This design was run with modified .lib files in place of the original ASAP7 PDK's. Gate delays, capacitances and power were changed (see the excerpt below), so these are not the results of the original ASAP7. The PDK's .lef, .gds and wire RC files are unchanged.

`config.mk`:
```
export PLATFORM = asap7
export DESIGN_NAME = sig_dump_ctrl_flat
export DESIGN_NICKNAME = d
export VERILOG_FILES = /design/src/rtl/sig_dump_ctrl_if.sv /design/src/rtl/sig_dump_ctrl.sv /design/src/flat_wrapper.sv
export SDC_FILE = /design/constraint.sdc
export NUM_CORES = 1
export LEC_CHECK = 0
export BC_NLDM_LIB_FILES = /design/modified/asap7sc7p5t_AO_RVT_FF_nldm_211120.lib /design/modified/asap7sc7p5t_INVBUF_RVT_FF_nldm_220122.lib /design/modified/asap7sc7p5t_OA_RVT_FF_nldm_211120.lib /design/modified/asap7sc7p5t_SIMPLE_RVT_FF_nldm_211120.lib /design/modified/asap7sc7p5t_SEQ_RVT_FF_nldm_220123.lib
export BUFFER_PORTS_ARGS = -buffer_cell BUFx2_ASAP7_75t_R
export CAP_MARGIN = 30
export CORE_MARGIN = 1
export CORE_UTILIZATION = 59
export CORNER = BC
export DETAILED_ROUTE_END_ITERATION = 10
export GPL_TIMING_DRIVEN = 0
export PLACE_DENSITY = 0.82
export SYNTH_ARGS = -nofsm -noshare
export SYNTH_HDL_FRONTEND = slang
export SYNTH_SLANG_ARGS = --single-unit
```
`constraint.sdc`:
```
# times in ps, capacitances in fF
create_clock -name clk_i -period 860 [get_ports clk_i]
set_input_delay 86 -clock clk_i [delete_from_list [all_inputs] [get_ports clk_i]]
set_output_delay 86 -clock clk_i [all_outputs]
set_load 2 [all_outputs]
```
`src/rtl/sig_dump_ctrl_if.sv`:
```
// Bus bundle for the signature dump controller: data-bus snoop, memory
// read port, signature word stream and run status.
interface sig_dump_ctrl_if #(
    parameter int DATA_WIDTH = 32,
    parameter int ADDR_WIDTH = 32
);
    logic                    snoop_req_i;
    logic [DATA_WIDTH/8-1:0] snoop_we_i;
    logic [ADDR_WIDTH-1:0]   snoop_addr_i;
    logic [DATA_WIDTH-1:0]   snoop_wdata_i;
    logic                    rd_req_o;
    logic [ADDR_WIDTH-1:0]   rd_addr_o;
    logic                    rd_rvalid_i;
    logic [DATA_WIDTH-1:0]   rd_rdata_i;
    logic                    rd_err_i;
    logic                    sig_valid_o;
    logic [DATA_WIDTH-1:0]   sig_data_o;
    logic                    sig_ready_i;
    logic                    done_o;
    logic [1:0]              status_o;
    logic [ADDR_WIDTH-1:0]   word_cnt_o;

    // controller side
    modport master (
        input  snoop_req_i, snoop_we_i, snoop_addr_i, snoop_wdata_i,
        input  rd_rvalid_i, rd_rdata_i, rd_err_i, sig_ready_i,
        output rd_req_o, rd_addr_o, sig_valid_o, sig_data_o,
        output done_o, status_o, word_cnt_o
    );

    // harness side (core bus, SRAM read port, signature consumer)
    modport slave (
        output snoop_req_i, snoop_we_i, snoop_addr_i, snoop_wdata_i,
        output rd_rvalid_i, rd_rdata_i, rd_err_i, sig_ready_i,
        input  rd_req_o, rd_addr_o, sig_valid_o, sig_data_o,
        input  done_o, status_o, word_cnt_o
    );
endinterface

```
`src/rtl/sig_dump_ctrl.sv`:
```
// Compliance-run controller: snoops core writes for the halt flag and the
// signature bounds, aborts on a cycle timeout, then reads the signature
// region back one word at a time and streams it out over valid/ready.
module sig_dump_ctrl #(
    parameter int                    DATA_WIDTH     = 32,
    parameter int                    ADDR_WIDTH     = 32,
    parameter logic [ADDR_WIDTH-1:0] HALT_ADDR      = 32'h001F_FFF4,
    parameter logic [ADDR_WIDTH-1:0] SIG_END_ADDR   = 32'h001F_FFF8,
    parameter logic [ADDR_WIDTH-1:0] SIG_START_ADDR = 32'h001F_FFFC,
    parameter int unsigned           TIMEOUT        = 1000000,
    parameter int                    CNT_WIDTH      = 32
) (
    input logic             clk_i,
    input logic             rstn_i,
    sig_dump_ctrl_if.master bus
);
    localparam logic [ADDR_WIDTH-1:0] STEP    = ADDR_WIDTH'(DATA_WIDTH / 8);
    localparam logic [CNT_WIDTH-1:0]  TO_LAST = (TIMEOUT == 0) ? '0 : CNT_WIDTH'(TIMEOUT - 1);

    typedef enum logic [2:0] {S_RUN, S_FETCH, S_WAIT, S_OUT, S_DONE} state_t;

    state_t                state;
    logic [CNT_WIDTH-1:0]  cnt;
    logic [ADDR_WIDTH-1:0] sig_start;
    logic [ADDR_WIDTH-1:0] sig_end;
    logic [ADDR_WIDTH-1:0] ptr;
    logic [ADDR_WIDTH-1:0] ptr_inc;
    logic [ADDR_WIDTH-1:0] wdata_aligned;
    logic [ADDR_WIDTH-1:0] start_nxt;
    logic [ADDR_WIDTH-1:0] end_nxt;
    logic                  wr;
    logic                  halt_ev;
    logic                  to_ev;

    // only full-word writes count; partial-byte stores are ignored
    assign wr            = bus.snoop_req_i && (&bus.snoop_we_i);
    assign wdata_aligned = ADDR_WIDTH'(bus.snoop_wdata_i) & ~ADDR_WIDTH'(3);
    assign halt_ev       = wr && (bus.snoop_addr_i == HALT_ADDR) && bus.snoop_wdata_i[0];
    assign to_ev         = (TIMEOUT != 0) && (cnt == TO_LAST);
    assign ptr_inc       = ptr + STEP;

    // bound registers as they will be after this edge, so a halt seen in the
    // same cycle as a bound write dumps with the new value
    always_comb begin
        start_nxt = sig_start;
        end_nxt   = sig_end;
        if (wr && bus.snoop_addr_i == SIG_START_ADDR) start_nxt = wdata_aligned;
        if (wr && bus.snoop_addr_i == SIG_END_ADDR)   end_nxt   = wdata_aligned;
    end

    // run / fetch / wait / output / done sequencer with registered outputs
    always_ff @(posedge clk_i or negedge rstn_i) begin
        if (!rstn_i) begin
            state           <= S_RUN;
            cnt             <= '0;
            sig_start       <= '0;
            sig_end         <= '0;
            ptr             <= '0;
            bus.rd_req_o    <= 1'b0;
            bus.rd_addr_o   <= '0;
            bus.sig_valid_o <= 1'b0;
            bus.sig_data_o  <= '0;
            bus.done_o      <= 1'b0;
            bus.status_o    <= 2'b00;
            bus.word_cnt_o  <= '0;
        end else begin
            case (state)
                S_RUN: begin
                    cnt       <= cnt + CNT_WIDTH'(1);
                    sig_start <= start_nxt;
                    sig_end   <= end_nxt;
                    if (halt_ev || to_ev) begin
                        // halt takes precedence over a coincident timeout
                        bus.status_o <= halt_ev ? 2'b01 : 2'b10;
                        ptr          <= start_nxt;
                        if (start_nxt >= end_nxt) begin
                            bus.done_o <= 1'b1;
                            state      <= S_DONE;
                        end else begin
                            bus.rd_req_o  <= 1'b1;
                            bus.rd_addr_o <= start_nxt;
                            state         <= S_FETCH;
                        end
                    end
                end
                S_FETCH: begin
                    bus.rd_req_o <= 1'b0;
                    state        <= S_WAIT;
                end
                S_WAIT: begin
                    if (bus.rd_err_i) begin
                        bus.status_o <= 2'b11;
                        bus.done_o   <= 1'b1;
                        state        <= S_DONE;
                    end else if (bus.rd_rvalid_i) begin
                        bus.sig_data_o  <= bus.rd_rdata_i;
                        bus.sig_valid_o <= 1'b1;
                        state           <= S_OUT;
                    end
                end
                S_OUT: begin
                    if (bus.sig_ready_i) begin
                        bus.sig_valid_o <= 1'b0;
                        bus.word_cnt_o  <= bus.word_cnt_o + ADDR_WIDTH'(1);
                        ptr             <= ptr_inc;
                        if (ptr_inc >= sig_end) begin
                            bus.done_o <= 1'b1;
                            state      <= S_DONE;
                        end else begin
                            bus.rd_req_o  <= 1'b1;
                            bus.rd_addr_o <= ptr_inc;
                            state         <= S_FETCH;
                        end
                    end
                end
                S_DONE: ;
                default: state <= S_RUN;
            endcase
        end
    end
endmodule

```
`src/flat_wrapper.sv`:
```
// flat-port wrapper written by rule: the top's interface ports become plain ports
module sig_dump_ctrl_flat 
#(
    parameter int                    DATA_WIDTH     = 32,
    parameter int                    ADDR_WIDTH     = 32,
    parameter logic [ADDR_WIDTH-1:0] HALT_ADDR      = 32'h001F_FFF4,
    parameter logic [ADDR_WIDTH-1:0] SIG_END_ADDR   = 32'h001F_FFF8,
    parameter logic [ADDR_WIDTH-1:0] SIG_START_ADDR = 32'h001F_FFFC,
    parameter int unsigned           TIMEOUT        = 1000000,
    parameter int                    CNT_WIDTH      = 32
)
  (clk_i, rstn_i, bus_snoop_req_i, bus_snoop_we_i, bus_snoop_addr_i, bus_snoop_wdata_i, bus_rd_rvalid_i, bus_rd_rdata_i, bus_rd_err_i, bus_sig_ready_i, bus_rd_req_o, bus_rd_addr_o, bus_sig_valid_o, bus_sig_data_o, bus_done_o, bus_status_o, bus_word_cnt_o);
  sig_dump_ctrl_if #(.DATA_WIDTH(DATA_WIDTH), .ADDR_WIDTH(ADDR_WIDTH)) bus_i ();
  input logic clk_i;
  input logic rstn_i;
  input wire logic [$bits(bus_i.snoop_req_i)-1:0] bus_snoop_req_i;
  input wire logic [$bits(bus_i.snoop_we_i)-1:0] bus_snoop_we_i;
  input wire logic [$bits(bus_i.snoop_addr_i)-1:0] bus_snoop_addr_i;
  input wire logic [$bits(bus_i.snoop_wdata_i)-1:0] bus_snoop_wdata_i;
  input wire logic [$bits(bus_i.rd_rvalid_i)-1:0] bus_rd_rvalid_i;
  input wire logic [$bits(bus_i.rd_rdata_i)-1:0] bus_rd_rdata_i;
  input wire logic [$bits(bus_i.rd_err_i)-1:0] bus_rd_err_i;
  input wire logic [$bits(bus_i.sig_ready_i)-1:0] bus_sig_ready_i;
  output wire logic [$bits(bus_i.rd_req_o)-1:0] bus_rd_req_o;
  output wire logic [$bits(bus_i.rd_addr_o)-1:0] bus_rd_addr_o;
  output wire logic [$bits(bus_i.sig_valid_o)-1:0] bus_sig_valid_o;
  output wire logic [$bits(bus_i.sig_data_o)-1:0] bus_sig_data_o;
  output wire logic [$bits(bus_i.done_o)-1:0] bus_done_o;
  output wire logic [$bits(bus_i.status_o)-1:0] bus_status_o;
  output wire logic [$bits(bus_i.word_cnt_o)-1:0] bus_word_cnt_o;
  assign bus_i.snoop_req_i = bus_snoop_req_i;
  assign bus_i.snoop_we_i = bus_snoop_we_i;
  assign bus_i.snoop_addr_i = bus_snoop_addr_i;
  assign bus_i.snoop_wdata_i = bus_snoop_wdata_i;
  assign bus_i.rd_rvalid_i = bus_rd_rvalid_i;
  assign bus_i.rd_rdata_i = bus_rd_rdata_i;
  assign bus_i.rd_err_i = bus_rd_err_i;
  assign bus_i.sig_ready_i = bus_sig_ready_i;
  assign bus_rd_req_o = bus_i.rd_req_o;
  assign bus_rd_addr_o = bus_i.rd_addr_o;
  assign bus_sig_valid_o = bus_i.sig_valid_o;
  assign bus_sig_data_o = bus_i.sig_data_o;
  assign bus_done_o = bus_i.done_o;
  assign bus_status_o = bus_i.status_o;
  assign bus_word_cnt_o = bus_i.word_cnt_o;
  sig_dump_ctrl #(.DATA_WIDTH(DATA_WIDTH), .ADDR_WIDTH(ADDR_WIDTH), .HALT_ADDR(HALT_ADDR), .SIG_END_ADDR(SIG_END_ADDR), .SIG_START_ADDR(SIG_START_ADDR), .TIMEOUT(TIMEOUT), .CNT_WIDTH(CNT_WIDTH)) u_core (.clk_i(clk_i), .rstn_i(rstn_i), .bus(bus_i));
endmodule
```
`asap7_excerpts/config.mk`:
```
# Excerpt of asap7/config.mk
# The design's config.mk overrides what is set with ?=.
export DONT_USE_CELLS          = *x1p*_ASAP7* *xp*_ASAP7*
export DONT_USE_CELLS          += SDF* ICG*
export PLACE_DENSITY ?= 0.60
export MIN_ROUTING_LAYER       ?= M2
export MIN_CLK_ROUTING_LAYER   ?= M4
export MAX_ROUTING_LAYER       ?= M7
```
`asap7_excerpts/tech.lef`:
```
# Excerpt of asap7/lef/asap7_tech_1x_201209.lef
LAYER M1
  TYPE ROUTING ;
  DIRECTION VERTICAL ;
  PITCH 0.036 ;
  WIDTH 0.018 ;
END M1
LAYER M2
  TYPE ROUTING ;
  DIRECTION HORIZONTAL ;
  WIDTH 0.018 ;
  PITCH 0.045 0.036 ;
END M2
LAYER M3
  TYPE ROUTING ;
  DIRECTION VERTICAL ;
  PITCH 0.036 ;
  WIDTH 0.018 ;
END M3
LAYER M4
  TYPE ROUTING ;
  DIRECTION HORIZONTAL ;
  PITCH 0.048 ;
  WIDTH 0.024 ;
END M4
LAYER M5
  TYPE ROUTING ;
  DIRECTION VERTICAL ;
  PITCH 0.048 ;
  WIDTH 0.024 ;
END M5
LAYER M6
  TYPE ROUTING ;
  DIRECTION HORIZONTAL ;
  PITCH 0.064 ;
  WIDTH 0.032 ;
END M6
LAYER M7
  TYPE ROUTING ;
  DIRECTION VERTICAL ;
  PITCH 0.064 ;
  WIDTH 0.032 ;
  TYPE ROUTING ;
  DIRECTION VERTICAL ;
END M7
# Excerpt of asap7/lef/asap7sc7p5t_28_R_1x_220121a.lef
SITE asap7sc7p5t
  CLASS CORE ;
  SIZE 0.054 BY 0.270 ;
END asap7sc7p5t
```
`asap7_excerpts/setRC.tcl`:
```
# Excerpt of asap7/setRC.tcl
# kohm/um and fF/um, for estimates until the routed wires are extracted.
set_layer_rc -layer M2 -resistance 4.62311E-02 -capacitance 1.84542E-01
set_layer_rc -layer M3 -resistance 3.63251E-02 -capacitance 1.53955E-01
set_layer_rc -layer M4 -resistance 2.03083E-02 -capacitance 1.89434E-01
set_layer_rc -layer M5 -resistance 1.93005E-02 -capacitance 1.71593E-01
set_layer_rc -layer M6 -resistance 1.18619E-02 -capacitance 1.76146E-01
set_layer_rc -layer M7 -resistance 1.25311E-02 -capacitance 1.47030E-01
set_wire_rc -signal -resistance 3.23151E-02 -capacitance 1.73323E-01
set_wire_rc -clock -resistance 5.13971E-02 -capacitance 1.44549E-01
```
`asap7_excerpts/modified/cells.lib`:
```
/* Modified .lib (not the original ASAP7 values) */
/* An excerpt, not the whole library; the values are the modified ones that the flow read. It holds,
   for a selection of cell families, the type with the most total area after synthesis (run 1). It
   also covers part of the worst setup path after layout (run 1). Delay tables are given for some
   arcs of that path, cut to the rows and columns near its slews and loads. Of an arc's conditions,
   only those that set its delay on the path are kept. Further tables are examples, with their first
   few index points only. All files have the units and conditions of the first. Other cells,
   attributes and tables are omitted. */
/* /design/modified/asap7sc7p5t_AO_RVT_FF_nldm_211120.lib (modified) */
library (asap7sc7p5t_AO_RVT_FF_nldm_211120) {
  delay_model : table_lookup;
  capacitive_load_unit (1,ff);
  leakage_power_unit : "1pW";
  time_unit : "1ps";
  voltage_unit : "1V";
  input_threshold_pct_fall : 50;
  input_threshold_pct_rise : 50;
  nom_voltage : 0.77;
  output_threshold_pct_fall : 50;
  output_threshold_pct_rise : 50;
  slew_lower_threshold_pct_fall : 10;
  slew_lower_threshold_pct_rise : 10;
  slew_upper_threshold_pct_fall : 90;
  slew_upper_threshold_pct_rise : 90;
  lu_table_template (delay_template_7x7_x1) {
    variable_1 : input_net_transition;
    variable_2 : total_output_net_capacitance;
  }
  power_lut_template (power_template_7x7_x1) {
    variable_1 : input_transition_time;
    variable_2 : total_output_net_capacitance;
  }
  cell (AO21x1_ASAP7_75t_R) {
    area : 0.08748;
    leakage_power () {
      value : 37.7269;
    }
    pin (Y) {
      direction : output;
      function : "(A1 * A2) + (B)";
      internal_power () {
        related_pin : "B";
        when : "(!A1 * !A2)";
        rise_power (power_template_7x7_x1) {
          index_1 ("5, 10");
          index_2 ("0.72, 1.44, 2.88");
          values ( \
            "0.171897, 0.179984, 0.186997", \
            "0.163643, 0.170298, 0.177556" \
          );
        }
      }
    }
    pin (A1) {
      direction : input;
      capacitance : 0.694409;
    }
    pin (A2) {
      direction : input;
      capacitance : 0.710274;
    }
    pin (B) {
      direction : input;
      capacitance : 0.710599;
    }
  }
  cell (AO32x1_ASAP7_75t_R) {
    area : 0.11664;
    pin (Y) {
      direction : output;
      function : "(A1 * A2 * A3) + (B1 * B2)";
      timing () {
        related_pin : "B2";
        timing_sense : positive_unate;
        timing_type : combinational;
        when : "(A1 * A2 * !A3 * B1)";
        cell_fall (delay_template_7x7_x1) {
          index_1 ("5, 10");
          index_2 ("1.44, 2.88");
          values ( \
            "41.6986, 49.0317", \
            "44.2351, 51.5502" \
          );
        }
      }
    }
    pin (A1) {
      direction : input;
      capacitance : 0.622645;
    }
    pin (A2) {
      direction : input;
      capacitance : 0.526105;
    }
    pin (A3) {
      direction : input;
      capacitance : 0.579542;
    }
    pin (B1) {
      direction : input;
      capacitance : 0.544218;
    }
    pin (B2) {
      direction : input;
      capacitance : 0.49626;
    }
  }
}
/* /design/modified/asap7sc7p5t_INVBUF_RVT_FF_nldm_220122.lib (modified) */
library (asap7sc7p5t_INVBUF_RVT_FF_nldm_211120) {
  lu_table_template (delay_template_7x7_x1) {
    variable_1 : input_net_transition;
    variable_2 : total_output_net_capacitance;
  }
  cell (BUFx2_ASAP7_75t_R) {
    area : 0.0729;
    leakage_power () {
      value : 41.7497;
    }
    pin (Y) {
      direction : output;
      function : "A";
      timing () {
        related_pin : "A";
        timing_sense : positive_unate;
        timing_type : combinational;
        cell_rise (delay_template_7x7_x1) {
          index_1 ("80, 160");
          index_2 ("5.76, 11.52");
          values ( \
            "36.8268, 45.6886", \
            "44.2402, 53.0952" \
          );
        }
      }
    }
    pin (A) {
      direction : input;
      capacitance : 0.657828;
    }
  }
  cell (INVx1_ASAP7_75t_R) {
    area : 0.04374;
    leakage_power () {
      value : 30.6592;
    }
    pin (Y) {
      direction : output;
      function : "!A";
      timing () {
        related_pin : "A";
        timing_sense : negative_unate;
        timing_type : combinational;
        cell_rise (delay_template_7x7_x1) {
          index_1 ("5, 10, 20");
          index_2 ("0.72, 1.44, 2.88");
          values ( \
            "7.00136, 9.66353, 14.8765", \
            "8.99378, 11.9305, 17.12", \
            "11.8134, 15.7143, 21.861" \
          );
        }
      }
    }
    pin (A) {
      direction : input;
      capacitance : 0.724739;
    }
  }
}
/* /design/modified/asap7sc7p5t_OA_RVT_FF_nldm_211120.lib (modified) */
library (asap7sc7p5t_OA_RVT_FF_nldm_211120) {
  lu_table_template (delay_template_7x7_x1) {
    variable_1 : input_net_transition;
    variable_2 : total_output_net_capacitance;
  }
  power_lut_template (power_template_7x7_x1) {
    variable_1 : input_transition_time;
    variable_2 : total_output_net_capacitance;
  }
  cell (OA21x2_ASAP7_75t_R) {
    area : 0.10206;
    leakage_power () {
      value : 56.8286;
    }
    pin (Y) {
      direction : output;
      function : "(A1 * B) + (A2 * B)";
      internal_power () {
        related_pin : "B";
        when : "(!A1 * A2)";
        rise_power (power_template_7x7_x1) {
          index_1 ("5, 10, 20");
          index_2 ("1.44, 2.88");
          values ( \
            "0.2211, 0.231332", \
            "0.215092, 0.224645", \
            "0.210249, 0.217085" \
          );
        }
      }
    }
    pin (A1) {
      direction : input;
      capacitance : 0.77913;
    }
    pin (A2) {
      direction : input;
      capacitance : 0.817097;
    }
    pin (B) {
      direction : input;
      capacitance : 0.801764;
    }
  }
  cell (OA22x2_ASAP7_75t_R) {
    area : 0.1458;
    pin (Y) {
      direction : output;
      function : "(A1 * B1) + (A1 * B2) + (A2 * B1) + (A2 * B2)";
      timing () {
        related_pin : "A2";
        timing_sense : positive_unate;
        timing_type : combinational;
        when : "(!A1 * B1 * !B2)";
        cell_fall (delay_template_7x7_x1) {
          index_1 ("5, 10, 20");
          index_2 ("1.44, 2.88");
          values ( \
            "22.5394, 25.8701", \
            "24.3501, 27.6794", \
            "28.1059, 31.4249" \
          );
        }
      }
    }
    pin (A1) {
      direction : input;
      capacitance : 0.769626;
    }
    pin (A2) {
      direction : input;
      capacitance : 0.818485;
    }
    pin (B1) {
      direction : input;
      capacitance : 0.709636;
    }
    pin (B2) {
      direction : input;
      capacitance : 0.77894;
    }
  }
}
/* /design/modified/asap7sc7p5t_SIMPLE_RVT_FF_nldm_211120.lib (modified) */
library (asap7sc7p5t_SIMPLE_RVT_FF_nldm_250407) {
  lu_table_template (delay_template_7x7) {
    variable_1 : input_net_transition;
    variable_2 : total_output_net_capacitance;
  }
  cell (AND2x2_ASAP7_75t_R) {
    area : 0.08748;
    cell_leakage_power : 66.7143;
    leakage_power () {
      value : 66.7143;
    }
    pin (Y) {
      direction : output;
      function : "(A * B)";
      timing () {
        related_pin : "A";
        timing_sense : positive_unate;
        timing_type : combinational;
        cell_fall (delay_template_7x7) {
          index_1 ("10, 20, 40");
          index_2 ("1.44, 2.88, 5.76");
          values ( \
            "27.7029, 31.4934, 37.9443", \
            "33.2904, 37.0828, 43.5406", \
            "42.1371, 46.0968, 52.6952" \
          );
        }
      }
    }
    pin (A) {
      direction : input;
      capacitance : 0.605114;
    }
    pin (B) {
      direction : input;
      capacitance : 0.617402;
    }
  }
  cell (MAJx2_ASAP7_75t_R) {
    area : 0.13122;
    cell_leakage_power : 71.4868;
    leakage_power () {
      value : 71.4868;
    }
    pin (Y) {
      direction : output;
      function : "(A * B) + (A * C) + (B * C)";
      timing () {
        related_pin : "A";
        timing_sense : positive_unate;
        timing_type : combinational;
        cell_rise (delay_template_7x7) {
          index_1 ("5, 10, 20");
          index_2 ("1.44, 2.88, 5.76");
          values ( \
            "17.7505, 20.4968, 25.1948", \
            "19.2933, 22.0353, 26.7219", \
            "22.345, 25.0789, 29.7545" \
          );
        }
      }
    }
    pin (A) {
      direction : input;
      capacitance : 0.81851;
    }
    pin (B) {
      direction : input;
      capacitance : 1.55087;
    }
    pin (C) {
      direction : input;
      capacitance : 1.33555;
    }
  }
  cell (NAND2x1_ASAP7_75t_R) {
    area : 0.08748;
    cell_leakage_power : 35.7812;
    leakage_power () {
      value : 35.7812;
    }
    pin (Y) {
      direction : output;
      function : "(!A) + (!B)";
      timing () {
        related_pin : "A";
        timing_sense : negative_unate;
        timing_type : combinational;
        cell_rise (delay_template_7x7) {
          index_1 ("5, 10, 20");
          index_2 ("0.72, 1.44, 2.88");
          values ( \
            "14.0364, 17.6605, 24.7052", \
            "17.0031, 20.6488, 27.7415", \
            "22.2527, 26.5905, 33.9628" \
          );
        }
      }
    }
    pin (A) {
      direction : input;
      capacitance : 1.43504;
    }
    pin (B) {
      direction : input;
      capacitance : 1.43713;
    }
  }
  cell (NOR2x1_ASAP7_75t_R) {
    area : 0.08748;
    cell_leakage_power : 29.8174;
    leakage_power () {
      value : 29.8174;
    }
    pin (Y) {
      direction : output;
      function : "(!A * !B)";
      timing () {
        related_pin : "A";
        timing_sense : negative_unate;
        timing_type : combinational;
        cell_rise (delay_template_7x7) {
          index_1 ("5, 10");
          index_2 ("0.72, 1.44, 2.88");
          values ( \
            "8.58054, 10.9695, 15.642", \
            "10.1218, 12.587, 17.2829" \
          );
        }
      }
    }
    pin (A) {
      direction : input;
      capacitance : 1.39448;
    }
    pin (B) {
      direction : input;
      capacitance : 1.41336;
    }
  }
  cell (OR3x1_ASAP7_75t_R) {
    area : 0.08748;
    cell_leakage_power : 61.8857;
    leakage_power () {
      value : 61.8857;
    }
    pin (Y) {
      direction : output;
      function : "(A) + (B) + (C)";
      timing () {
        related_pin : "A";
        timing_sense : positive_unate;
        timing_type : combinational;
        cell_fall (delay_template_7x7) {
          index_1 ("40, 80");
          index_2 ("5.76, 11.52");
          values ( \
            "56.2867, 75.1289", \
            "65.5167, 84.6571" \
          );
        }
      }
    }
    pin (A) {
      direction : input;
      capacitance : 0.653695;
    }
    pin (B) {
      direction : input;
      capacitance : 0.613187;
    }
    pin (C) {
      direction : input;
      capacitance : 0.646268;
    }
  }
  cell (TIEHIx1_ASAP7_75t_R) {
    area : 0.04374;
    cell_leakage_power : 0.769713;
    leakage_power () {
      value : 0.769713;
    }
    pin (H) {
      direction : output;
      function : "1";
    }
  }
  cell (XNOR2x2_ASAP7_75t_R) {
    area : 0.16038;
    cell_leakage_power : 125.036;
    leakage_power () {
      value : 125.036;
    }
    pin (Y) {
      direction : output;
      function : "(A * B) + (!A * !B)";
      timing () {
        related_pin : "A";
        timing_sense : non_unate;
        timing_type : combinational;
        cell_rise (delay_template_7x7) {
          index_1 ("5, 10, 20");
          index_2 ("1.44, 2.88");
          values ( \
            "34.0059, 37.7244", \
            "35.9007, 39.6281", \
            "39.2172, 42.9398" \
          );
        }
      }
    }
    pin (A) {
      direction : input;
      capacitance : 1.17964;
    }
    pin (B) {
      direction : input;
      capacitance : 1.10563;
    }
  }
}
/* /design/modified/asap7sc7p5t_SEQ_RVT_FF_nldm_220123.lib (modified) */
library (asap7sc7p5t_SEQ_RVT_FF_nldm_220123) {
  lu_table_template (delay_template_7x7) {
    variable_1 : input_net_transition;
    variable_2 : total_output_net_capacitance;
  }
  power_lut_template (passive_power_template_7x1) {
    variable_1 : input_transition_time;
  }
  cell (DFFASRHQNx1_ASAP7_75t_R) {
    area : 0.37908;
    leakage_power () {
      value : 118.216;
    }
    pin (QN) {
      direction : output;
      function : "IQN";
      timing () {
        related_pin : "CLK";
        timing_sense : non_unate;
        timing_type : rising_edge;
        cell_fall (delay_template_7x7) {
          index_1 ("5, 10, 20");
          index_2 ("5.76, 11.52");
          values ( \
            "58.6455, 74.8027", \
            "60.2419, 76.3985", \
            "63.1592, 79.313" \
          );
        }
      }
    }
    pin (CLK) {
      direction : input;
      capacitance : 0.639003;
      internal_power () {
        when : "(!D * !RESETN * !SETN * !QN)";
        rise_power (passive_power_template_7x1) {
          index_1 ("5, 10, 20");
          values ( \
            "0.551925, 0.543939, 0.536204" \
          );
        }
      }
    }
    pin (D) {
      direction : input;
      capacitance : 0.791755;
    }
    pin (RESETN) {
      direction : input;
      capacitance : 1.01969;
    }
    pin (SETN) {
      direction : input;
      capacitance : 1.47886;
    }
    ff (IQN,IQNN) {
      clear : "!SETN";
      clocked_on : "CLK";
      next_state : "!D";
      preset : "!RESETN";
    }
  }
}
```
Results with the modified .lib:
# Use of the excerpt's cells after synthesis (run 1)
[synth_cell_usage]
columns = ["cell", "count", "total_area_um2"]
rows = [
  ["DFFASRHQNx1", 232, 87.947],
  ["OA21x2", 123, 12.553],
  ["AO21x1", 127, 11.110],
  ["XNOR2x2", 59, 9.462],
  ["INVx1", 209, 9.142],
  ["OR3x1", 89, 7.786],
  ["NOR2x1", 74, 6.474],
  ["BUFx2", 78, 5.686],
  ["NAND2x1", 61, 5.336],
  ["AND2x2", 42, 3.674],
  ["MAJx2", 10, 1.312],
  ["AO32x1", 9, 1.050],
  ["OA22x2", 2, 0.292],
  ["TIEHIx1", 1, 0.044],
  ["types not in the excerpt (27)", 417, 51.132],
  ["total", 1533, 212.999],
]

# Cell delays on the worst setup path of the routed design (run 1)
# Loads are pin plus wire capacitance. Wire resistance can move a delay away from a plain table lookup.
[layout_launch]
path_kind = "register to register"
launch_clk_at_ps = 92.5
[layout_path_arcs]
columns = ["cell", "pins", "edges", "input_wire_delay_ps", "in_slew_ps", "fanout", "load_fF", "cell_delay_ps", "out_arrival_ps"]
rows = [
  ["DFFASRHQNx1", "CLK to QN", "rise to fall", 0.0, 17.1, 5, 6.03, 62.8, 155.3],
  ["OR3x1", "A to Y", "fall to fall", 0.4, 44.8, 6, 6.71, 59.7, 215.3],
  ["OR3x1", "B to Y", "fall to fall", 1.7, 54.8, 1, 0.79, 38.7, 255.8],
  ["BUFx2", "A to Y", "fall to fall", 0.1, 13.3, 10, 9.98, 30.0, 285.8],
  ["OR5x1", "C to Y", "fall to fall", 1.9, 34.4, 1, 0.89, 48.7, 336.4],
  ["BUFx2", "A to Y", "fall to fall", 0.1, 17.3, 6, 6.89, 27.7, 364.3],
  ["OR3x1", "C to Y", "fall to fall", 0.9, 24.3, 1, 0.87, 32.1, 397.3],
  ["BUFx3", "A to Y", "fall to fall", 0.1, 13.7, 9, 9.02, 24.4, 421.7],
  ["AND2x2", "A to Y", "fall to fall", 1.0, 22.3, 2, 2.03, 35.8, 458.5],
  ["OA22x2", "A2 to Y", "fall to fall", 0.2, 15.4, 1, 0.83, 25.0, 483.7],
  ["AO32x1", "B2 to Y", "fall to fall", 0.1, 9.5, 2, 2.00, 46.7, 530.4],
  ["OR2x2", "A to Y", "fall to fall", 0.2, 26.8, 1, 0.78, 27.5, 558.2],
  ["AO21x1", "B to Y", "fall to fall", 0.0, 9.0, 2, 2.57, 37.3, 595.5],
  ["AND3x1", "B to Y", "fall to fall", 0.4, 29.4, 5, 5.70, 48.6, 644.5],
  ["AOI21x1", "B to Y", "fall to rise", 0.6, 53.5, 6, 6.14, 63.2, 708.2],
  ["BUFx2", "A to Y", "rise to rise", 2.3, 88.3, 10, 9.03, 42.2, 752.7],
  ["AO22x2", "B2 to Y", "rise to rise", 1.1, 36.5, 1, 0.95, 39.9, 793.7],
]
[layout_path_end]
arrival_time_ps = 793.8
t_required_ps = 936.5
setup_slack_ps = 142.7

Results with the modified .lib:
==> flow_summary.toml, run 1 <==
[global_routing]
grt_usage_pct = 13.44
grt_overflow = 0
grt_pass1_wl_um = 7652
grt_pass1_vias = 14570
grt_max_degree = 91

[setup_path]
critPathSlowestCell = "AOI21x1"
cp-end-kind = "register"
cp_data_required_time_ps = 937
crit_start = "u_core.ptr[7]"
r2r_start = "u_core.ptr[7]"
arrival_ps = 794
path_cells = "OR3x1 -> OR3x1 -> BUFx2 -> OR5x1 -> BUFx2 -> OR3x1 -> BUFx3 -> AND2x2 -> OA22x2 -> AO32x1 -> OR2x2 -> AO21x1 -> AND3x1 -> AOI21x1 -> BUFx2 -> AO22x2"
critPathMaxStageDelay_ps = 63
critPathKind = "reg2reg"
worstPathMaxFanout = 10
startpoint_type = "register"

[run]
maxCapViolations = 0

[timing]
min_period_ps = 717.3
hold_viol_final = 0
fin_skew_ps = 7.475
holdWs_ps = 13.54
rsz0062_at_grt = "no"
fin_crit_sh_pct = 83.40
timing.setup.tns_ps = 0
layout_setup_ws_ps = 142.7
setup_violations = 0
worstMarginPinSlew_ps = 207.0
maxSlewHeadroom_pct = 35.30
fmax_ghz = 1.394
final_max_slew_viol_count = 0

[placement]
placed_cell_area_um2 = 242.9
hpwl_um = 3946
gp_congestion = 0.6378
placement.io_buffers = 204
dp_slack_ps = 114.2

[power_and_ir_drop]
swShare_pct = 23.17
power.total_mw = 0.8740
power_frac_clock_pct = 43.6
seq_power_share_pct = 51.3
p_int_mw = 0.6714
vdd_drop_max_uv = 1346
leakage_nw = 94.34
power_frac_comb_pct = 5.1
power.switching_mw = 0.2025
power_density_mw_per_mm2 = 3508

[synth]
syn_inst = 1533
synthTopCellsByArea = "DFFASRHQNx1 (41%), OA21x2 (5.9%), AO21x1 (5.2%), XNOR2x2 (4.4%), INVx1 (4.3%)"
synth_top_area_share_pct = 41.29
yosysSeqAreaShare_pct = 41.29
synth_top_flop_cell = "DFFASRHQNx1"
ys_ff_latch = 232
ys_types = 41
synth_area_um2 = 213.0
async_flop_share_pct = 100.0
ys.warnings.count = 1
yosys.area.top_type = "DFFASRHQNx1"
avgSynthCellArea_um2 = 0.1389

[clock_network]
ctsRootBufferMaster = "BUFx4"
clock_path_buffers = 3
cts.sinks = 232
path_clk_slew_ps = 17
cts_tree = "done"
clk_latency_ps = 93
cts_inserted_buffers = 27
h-tree-depth = 1

[die]
coreArea_um2 = 358.2
die_w_um = 21
die_h_um = 21
start_util_pct = 59.46
fp-row-count = 70
ioPinCount = 207
die_area_um2 = 441.0

[route]
drtIter0Drc = 473
routed_wl_um = 4986
wl_per_cell_um = 2.316
viasPerCell = 7.680
ant_nets = 0
via_count = 16530
drtPass1Iterations = 6
remaining_drc_errors = 0

[final_layout]
design_area_um2 = 249.1
ff_latch_area_um2 = 87.95
n_fill_cell = 1886
area_growth_pct = 16.96
final_nets = 2106
multi_input_area_um2 = 109.0
antenna_cells = 0
layout-drive-gt1-share_pct = 34.72
layout_commonest_cell = "BUFx2"
final_cell_mix = "BUFx2 (285), DFFASRHQNx1 (232), TIEHIx1 (232), INVx1 (209), AO21x1 (127)"

[hold_path]
hold_path_class = "in2async"

[run_status]
status = "complete, no violations"
## registers in the layout, summed over array words and instances (netlist names)
register,count
u_core.bus.rd_req_o,1
u_core.bus.rd_addr_o,32
u_core.bus.word_cnt_o,32
u_core.bus.done_o,1
u_core.sig_start,32
u_core.ptr,32
u_core.bus.sig_valid_o,1
u_core.bus.status_o,2
u_core.sig_end,32
u_core.cnt,32
u_core.state,3
u_core.bus.sig_data_o,32
## worst max-delay path, delay by kind of cell (launching register included)
family	cells	cell delay, ps
flip-flops	1	63
buffers and inverters	4	124
AO/OA/AOI/OAI	5	212
AND/OR/NAND/NOR	7	291
## routing by layer
layer  vias up  GRT usage, %  wire length, µm
M3        1427         26.72             2341
M7           -             0                0
M1        5975             -                -
M5           4         2.580              138
M2        8968         33.75             1704
M6           0             0                1
M4         160         3.057              800
## power groups by stage
stage	Combinational (mW)	Sequential, mW	Clock (mW)
finish	0.0446	0.449	0.381
global route	0.0470	0.448	0.398
CTS	0.0439	0.449	0.383
detailed placement	0.0438	0.461	0
global placement	0.0413	0.469	0
floorplan	0.0149	0.461	0
## synth_stat cells (all sizes together) (14+ instances only)
library cell and number:
AND2 42, AND3 29, AND4 24, AO21 127, AO22 26, AOI21 25, AOI22 20, BUF 91
DFFASRHQN 232, INV 209, NAND2 61, NOR2 74, OA21 123, OA211 27, OAI21 49, OR2 26
OR3 89, OR4 75, OR5 14, XNOR2 59, XOR2 42
## what timing repair did
item,CTS,global route
resized for setup,0,0
setup buffers,0,0
hold endpoints to repair,0,1
hold buffers,0,1
## cell type report
| class | instances | share of cell area (%) |
|---|---|---|
| Multi-Input combinational cell | 1000 | 43.76 |
| Sequential cell | 232 | 35.30 |
| Timing Repair Buffer | 207 | 6.344 |
| Tie cell | 232 | 4.073 |
| Inverter | 209 | 3.669 |
| Buffer | 91 | 2.751 |
| Clock buffer | 36 | 2.177 |
| Tap cell | 140 | 1.639 |
| Clock inverter | 6 | 0.2868 |
## cell families (layout without fill, tap and decap cells)
| family | after synthesis | in the layout | share of synthesized area, % |
|---|---|---|---|
| other | 1 | 232 | 0.02054 |
| XOR/XNOR | 101 | 101 | 7.619 |
| buffers and inverters | 300 | 549 | 7.509 |
| AND/OR/NAND/NOR | 452 | 452 | 20.10 |
| adder cells (fa/ha/maj) | 10 | 10 | 0.6161 |
| flip-flops | 232 | 232 | 41.29 |
| AO/OA/AOI/OAI | 437 | 437 | 22.85 |
## metrics by stage
step           instances  util [%]
2_1_floorplan       1764         -
3_3_place_gp        2108     67.57
3_5_place_dp        2110     67.81
4_1_cts             2152     69.52
5_1_grt             2153     69.54
6_report            2153     69.54
## path summary, 6_finish.rpt
kind                       slack [ps]  cells after the start                  endpoint
setup / recovery                  143                     16  u_core.bus.rd_addr_o[13]
hold / removal                     14                      2  u_core.bus.rd_addr_o[13]
setup reg to reg                  143                     16  u_core.bus.rd_addr_o[13]
hold reg to reg                    49                      1  u_core.bus.rd_addr_o[23]
max in group asynchronous         700                      3            u_core.cnt[26]
min in group clk_i                 17                      2      u_core.sig_start[24]
(Power assumes the default switching activity.)
==> run 2, diff against run 1 <==
ABC_AREA = 1   (was unset)
CORE_UTILIZATION = 60   (was 59)
PLACE_DENSITY = 0.83   (was 0.82)
clock period = 665 ps   (was 860 ps; I/O delays follow)
Results with the modified .lib:
==> flow_summary.toml, run 2 <==
[final_layout]
layout_commonest_cell = "NOR2x1"
final_nets = 2650
antenna_cells = 0
n_fill_cell = 2157
area_growth_pct = 16.04
final_util_pct = 70.50
layout-drive-gt1-share_pct = 22.75
final_cell_mix = "NOR2x1 (444), INVx1 (383), BUFx2 (315), DFFASRHQNx1 (232), TIEHIx1 (232)"

[power_and_ir_drop]
power_density_mw_per_mm2 = 4693
leakage_nw = 101.4
power.total_mw = 1.364
vdd_drop_max_uv = 2117

[die]
start_util_pct = 60.75
coreArea_um2 = 412.3
die_w_um = 22.43
die_h_um = 22.43
ioPinCount = 207
fp-row-count = 75
die_area_um2 = 503.1

[run_status]
status = "complete, no violations"

[setup_path]
worstPathMaxFanout = 10
cp-end-kind = "register"
critPathKind = "reg2reg"
cp_data_required_time_ps = 747
r2r_cells = 25
arrival_ps = 720
startpoint_type = "register"

[global_routing]
grt_pass1_wl_um = 8803
grt_usage_pct = 13.31
grt_pass1_vias = 17070
grt_max_degree = 92
grt_overflow = 0

[synth]
ys_types = 36
yosysSeqAreaShare_pct = 35.11
ys_top_cells_by_count = "NOR2x1 (444), INVx1 (384), DFFASRHQNx1 (232), OAI21x1 (227), AO21x1 (161)"
ys.warnings.count = 1
yosys.area.top_type = "DFFASRHQNx1"
avgSynthCellArea_um2 = 0.1231
ys_ff_latch = 232
synth.most_common_cell = "NOR2x1"
synthTopCellsByArea = "DFFASRHQNx1 (35%), NOR2x1 (16%), OAI21x1 (11%), INVx1 (6.7%), AO21x1 (5.6%)"
syn_inst = 2034
synth_area_um2 = 250.5
async_flop_share_pct = 100.0
synth_top_area_share_pct = 35.11
synth_top_flop_cell = "DFFASRHQNx1"

[hold_path]
hold_path_class = "in2async"

[timing]
holdWs_ps = 4.882
maxSlewHeadroom_pct = 17.58
fmax_ghz = 1.569
final_max_slew_viol_count = 0
setup_violations = 0
rsz0062_at_grt = "no"
min_period_ps = 637.3
fin_skew_ps = 8.293
worstMarginPinSlew_ps = 263.7
fin_crit_sh_pct = 95.83
hold_viol_final = 0

[route]
ant_nets = 0
drtIter0Drc = 309
drtPass1Iterations = 4
wl_per_cell_um = 2.052
viasPerCell = 6.979
routed_wl_um = 5567
via_count = 18930
remaining_drc_errors = 0

[placement]
placement.io_buffers = 204
hpwl_um = 4406
gp_congestion = 0.5794

[clock_network]
cts_tree = "done"
cts.sinks = 232
h-tree-depth = 1
ctsRootBufferMaster = "BUFx4"
clk_latency_ps = 94
cts_inserted_buffers = 27
path_clk_slew_ps = 16
clock_path_buffers = 3

[run]
maxCapViolations = 0
run 2: changes by cell type after synthesis, moves of 20 or more:
cell     change
NOR2x1     +370
OAI21x1    +178
INVx1      +175
OR3x1       -86
OA21x2      -75
NOR3x1      +56
NAND2x1     +55
XNOR2x2     -52
OR4x1       -40
AO21x1      +34
OA211x2     -26
XOR2x2      +24
AND2x2      -21
AOI22x1     -20
run 2: logic make-up after synthesis:
kind of cell / share of synthesized area (%)
compound gates: 20.03
xor+xnor: 4.547
fa+ha+maj: 0.9431
buf+inv: 9.745
flops: 35.11
other cells: 0.01746
simple gates: 29.60
run 2: layout make-up:
type | count | area, µm² | area share, %
tie cells | 232 | 10.15 | 3.492
clock buffers | 44 | 6.007 | 2.067
repair buffers | 250 | 19.14 | 6.587
clock inverters | 4 | 0.5395 | 0.1856
flip-flops and latches | 232 | 87.95 | 30.26
inverters | 388 | 17.12 | 5.889
multi-input cells | 1325 | 138.1 | 47.50
well taps | 150 | 4.374 | 1.505
plain buffers | 88 | 7.305 | 2.513
run 2: per-stage QoR:
| step | std cells | instance area (µm²) | TNS, ps | setup WS (ps) |
|---|---|---|---|---|
| 2_1_floorplan | 2265 | 260.6 | 0 | 45.44 |
| 3_3_place_gp | 2619 | 279.8 | -1425 | -46.97 |
| 3_5_place_dp | 2621 | 280.7 | -1777 | -57.17 |
| 4_1_cts | 2705 | 290.0 | 0 | 12.19 |
| 5_1_grt | 2713 | 290.6 | 0 | 9.910 |
| 6_report | 2713 | 290.6 | 0 | 27.71 |
run 2: worst paths after layout:
path | start | end | slack, ps
max in group asynchronous | rstn_i | u_core.bus.rd_addr_o[21] | 479
hold reg to reg | u_core.bus.done_o | u_core.bus.done_o | 43
setup / recovery | u_core.ptr[9] | u_core.bus.rd_addr_o[4] | 28
setup reg to reg | u_core.ptr[9] | u_core.bus.rd_addr_o[4] | 28
hold / removal | rstn_i | u_core.cnt[15] | 5
min in group clk_i | bus_rd_rdata_i[8] | u_core.bus.sig_data_o[8] | 14
run 2: what timing repair did:
action,in CTS,in global routing
gates cloned,0,0
endpoints found under the setup margin,32,30
hold buffers,32,2
setup buffers,4,6
pin swaps,2,3
gates resized for setup,0,1
endpoints found under the hold margin,91,9
run 2: layer usage:
metal	part of all wire (%)	routed length (µm)	up-vias	GRT usage, %
M1	-	-	7172	-
M2	36	1986	10220	32.96
M3	49	2702	1384	26.91
M4	13	726	153	2.896
M5	2.6	147	2	2.448
M6	0	0	2	0
M7	0.072	4	-	0
run 2: report_power, final:
| part | internal [mW] | leakage, nW | total [mW] | switching (mW) |
|---|---|---|---|---|
| clock network | 0.286 | 2.57 | 0.512 | 0.227 |
| registers | 0.600 | 15.7 | 0.622 | 0.0221 |
| logic | 0.0955 | 83.2 | 0.230 | 0.134 |
run 2: worst max-delay path, cell delays in order (launching register included):
cell	delay, ps
DFFASRHQNx1	66
NOR2x2	21
NAND2x1	44
NOR2x2	28
NAND2x2	37
BUFx3	30
BUFx3	25
OAI21x1	12
INVx1	28
NOR3x1	17
INVx1	19
OAI21x1	22
NOR2x1	13
INVx1	13
NOR2x1	12
INVx1	14
NOR3x1	18
OAI21x1	22
AOI21x1	35
NOR2x1	22
OAI21x1	13
BUFx6f	23
NOR2x2	15
INVx4	27
BUFx12f	23
OAI21x1	11
==> run 3, diff against run 2 <==
clock period = 625 ps   (was 665 ps; I/O delays follow)
Results with the modified .lib:
==> flow_summary.toml, run 3 (synthesis gave the netlist of run 2 again) <==
[clock_network]
cts_tree = "done"
clock_path_buffers = 3
clk_latency_ps = 94
cts_inserted_buffers = 27
h-tree-depth = 1
cts.sinks = 232
ctsRootBufferMaster = "BUFx4"
path_clk_slew_ps = 16

[global_routing]
grt_usage_pct = 13.37
grt_pass1_wl_um = 8834
grt_max_degree = 92
grt_overflow = 0
grt_pass1_vias = 17080

[setup_path]
cp-end-kind = "register"
startpoint_type = "register"
cp_data_required_time_ps = 700
critPathSlowestCell = "DFFASRHQNx1"
arrival_ps = 697
cpLargestDelayFamily = "simple AND/OR/NAND/NOR gates"
path_common_cell = "NOR2x1"
critPathMaxStageDelay_ps = 59
critical_path_buf_inv_count = 6
path_cells = "NOR2x2 -> NAND2x2 -> BUFx3 -> OR2x2 -> BUFx2 -> NOR2x2 -> NOR2x1 -> NOR2x1 -> XOR2x2 -> OAI21x1 -> NOR2x1 -> OAI21x1 -> INVx1 -> NOR2x1 -> NOR2x1 -> OAI21x1 -> AOI21x1 -> NOR2x1 -> OAI21x1 -> BUFx6f -> NOR2x2 -> INVx4 -> BUFx12f -> OAI21x1"
critPathKind = "reg2reg"
worstPathMaxFanout = 10

[timing]
maxSlewHeadroom_pct = 47.09
fmax_ghz = 1.606
fin_crit_sh_pct = 99.60
final_max_slew_viol_count = 0
holdWs_ps = 9.923
fin_skew_ps = 7.989
setup_violations = 0
hold_viol_final = 0
worstMarginPinSlew_ps = 169.3
rsz0062_at_grt = "yes"
layout_setup_ws_ps = 2.486
timing.setup.tns_ps = 0
min_period_ps = 622.5

[die]
die_area_um2 = 503.1
fp-row-count = 75
die_h_um = 22.43
coreArea_um2 = 412.3
start_util_pct = 60.75
ioPinCount = 207
die_w_um = 22.43

[route]
ant_nets = 0
viasPerCell = 6.985
drtPass1Iterations = 6
remaining_drc_errors = 0
drtIter0Drc = 326
routed_wl_um = 5631
wl_per_cell_um = 2.053
via_count = 19160

[final_layout]
final_cells = 2743
layout_commonest_cell = "NOR2x1"
design_area_um2 = 293.7
final_nets = 2680
layout-drive-gt1-share_pct = 23.95
area_growth_pct = 17.26
final_cell_mix = "NOR2x1 (442), INVx1 (381), BUFx2 (316), DFFASRHQNx1 (232), TIEHIx1 (232)"
n_fill_cell = 2139
antenna_cells = 0

[placement]
placed_cell_area_um2 = 280.7
placement.io_buffers = 204
dpl.cell_count = 2621
hpwl_um = 4406
gp_congestion = 0.5794
dp_slack_ps = -93.17

[run_status]
status = "complete, no violations"

[power_and_ir_drop]
power_density_mw_per_mm2 = 5012
leakage_nw = 103.5
vdd_drop_max_uv = 2204

[run]
maxCapViolations = 0

[hold_path]
hold_path_class = "in2reg"
run 3: changes by cell type in the layout (fill, tap and decap cells not counted):
| cell | previous run | this run |
|---|---|---|
| BUFx2 | 315 | 316 |
| NOR2x2 | 11 | 13 |
| NAND2x2 | 7 | 11 |
| INVx1 | 383 | 381 |
| INVx2 | 2 | 4 |
| BUFx6f | 1 | 2 |
| BUFx3 | 25 | 53 |
| NOR2x1 | 444 | 442 |
| NAND2x1 | 116 | 112 |
run 3: per-layer routing:
layer,vias up,wire (µm),global-route usage (%)
M3,1395,2742,27.08
M5,2,151,2.448
M4,149,734,2.842
M1,7232,-,-
M2,10380,2000,33.10
M6,2,0,0
M7,-,1,0
run 3: area by class of cell:
type / count / area (µm²) / share of cell area (%)
tap: 150 / 4.374 / 1.489
buffer: 88 / 7.363 / 2.507
multi-input combinational: 1325 / 138.4 / 47.13
inverter: 388 / 17.15 / 5.838
tie: 232 / 10.15 / 3.455
clock inverter: 4 / 0.5395 / 0.1837
sequential: 232 / 87.95 / 29.95
clock buffer: 44 / 6.007 / 2.045
timing repair buffer: 280 / 21.75 / 7.407
run 3: per-stage QoR:
stage                     utilization, %  total power, mW
after global placement             67.87           0.9129
after floorplan                        -           0.8549
after CTS                          70.48            1.451
final                              71.24            1.472
after global routing               71.24            1.504
after detailed placement           68.08           0.9098
run 3: final timing paths:
path                                         from  cells past startpoint                       end  slack [ps]
worst max-delay path                u_core.ptr[3]                     24  u_core.bus.rd_addr_o[16]           2
worst min-delay path            bus_rd_rdata_i[8]                      3  u_core.bus.sig_data_o[8]          10
max in group asynchronous                  rstn_i                      4  u_core.bus.rd_addr_o[18]         487
min in group asynchronous                  rstn_i                      3            u_core.cnt[31]          16
worst min register to register  u_core.bus.done_o                      1         u_core.bus.done_o          43
worst max register to register      u_core.ptr[3]                     24  u_core.bus.rd_addr_o[16]           2
run 3: repair_timing:
action,CTS,global route
hold endpoints to repair,102,0
setup buffers,7,32
endpoints found under the setup margin,33,32
hold buffers,35,0
resized for setup,2,8
pin swaps,5,21
run 3: tightest hold or removal path, stage by stage:
cell and delay, ps:
BUFx2 12, BUFx2 14, AO21x1 27
run 3: power by group:
group	total (mW)	leakage [nW]	internal (mW)	switching, mW
logic	0.266	85.2	0.116	0.150
registers	0.660	15.7	0.638	0.0221
clock network	0.546	2.57	0.304	0.242
total	1.47	103	1.06	0.414
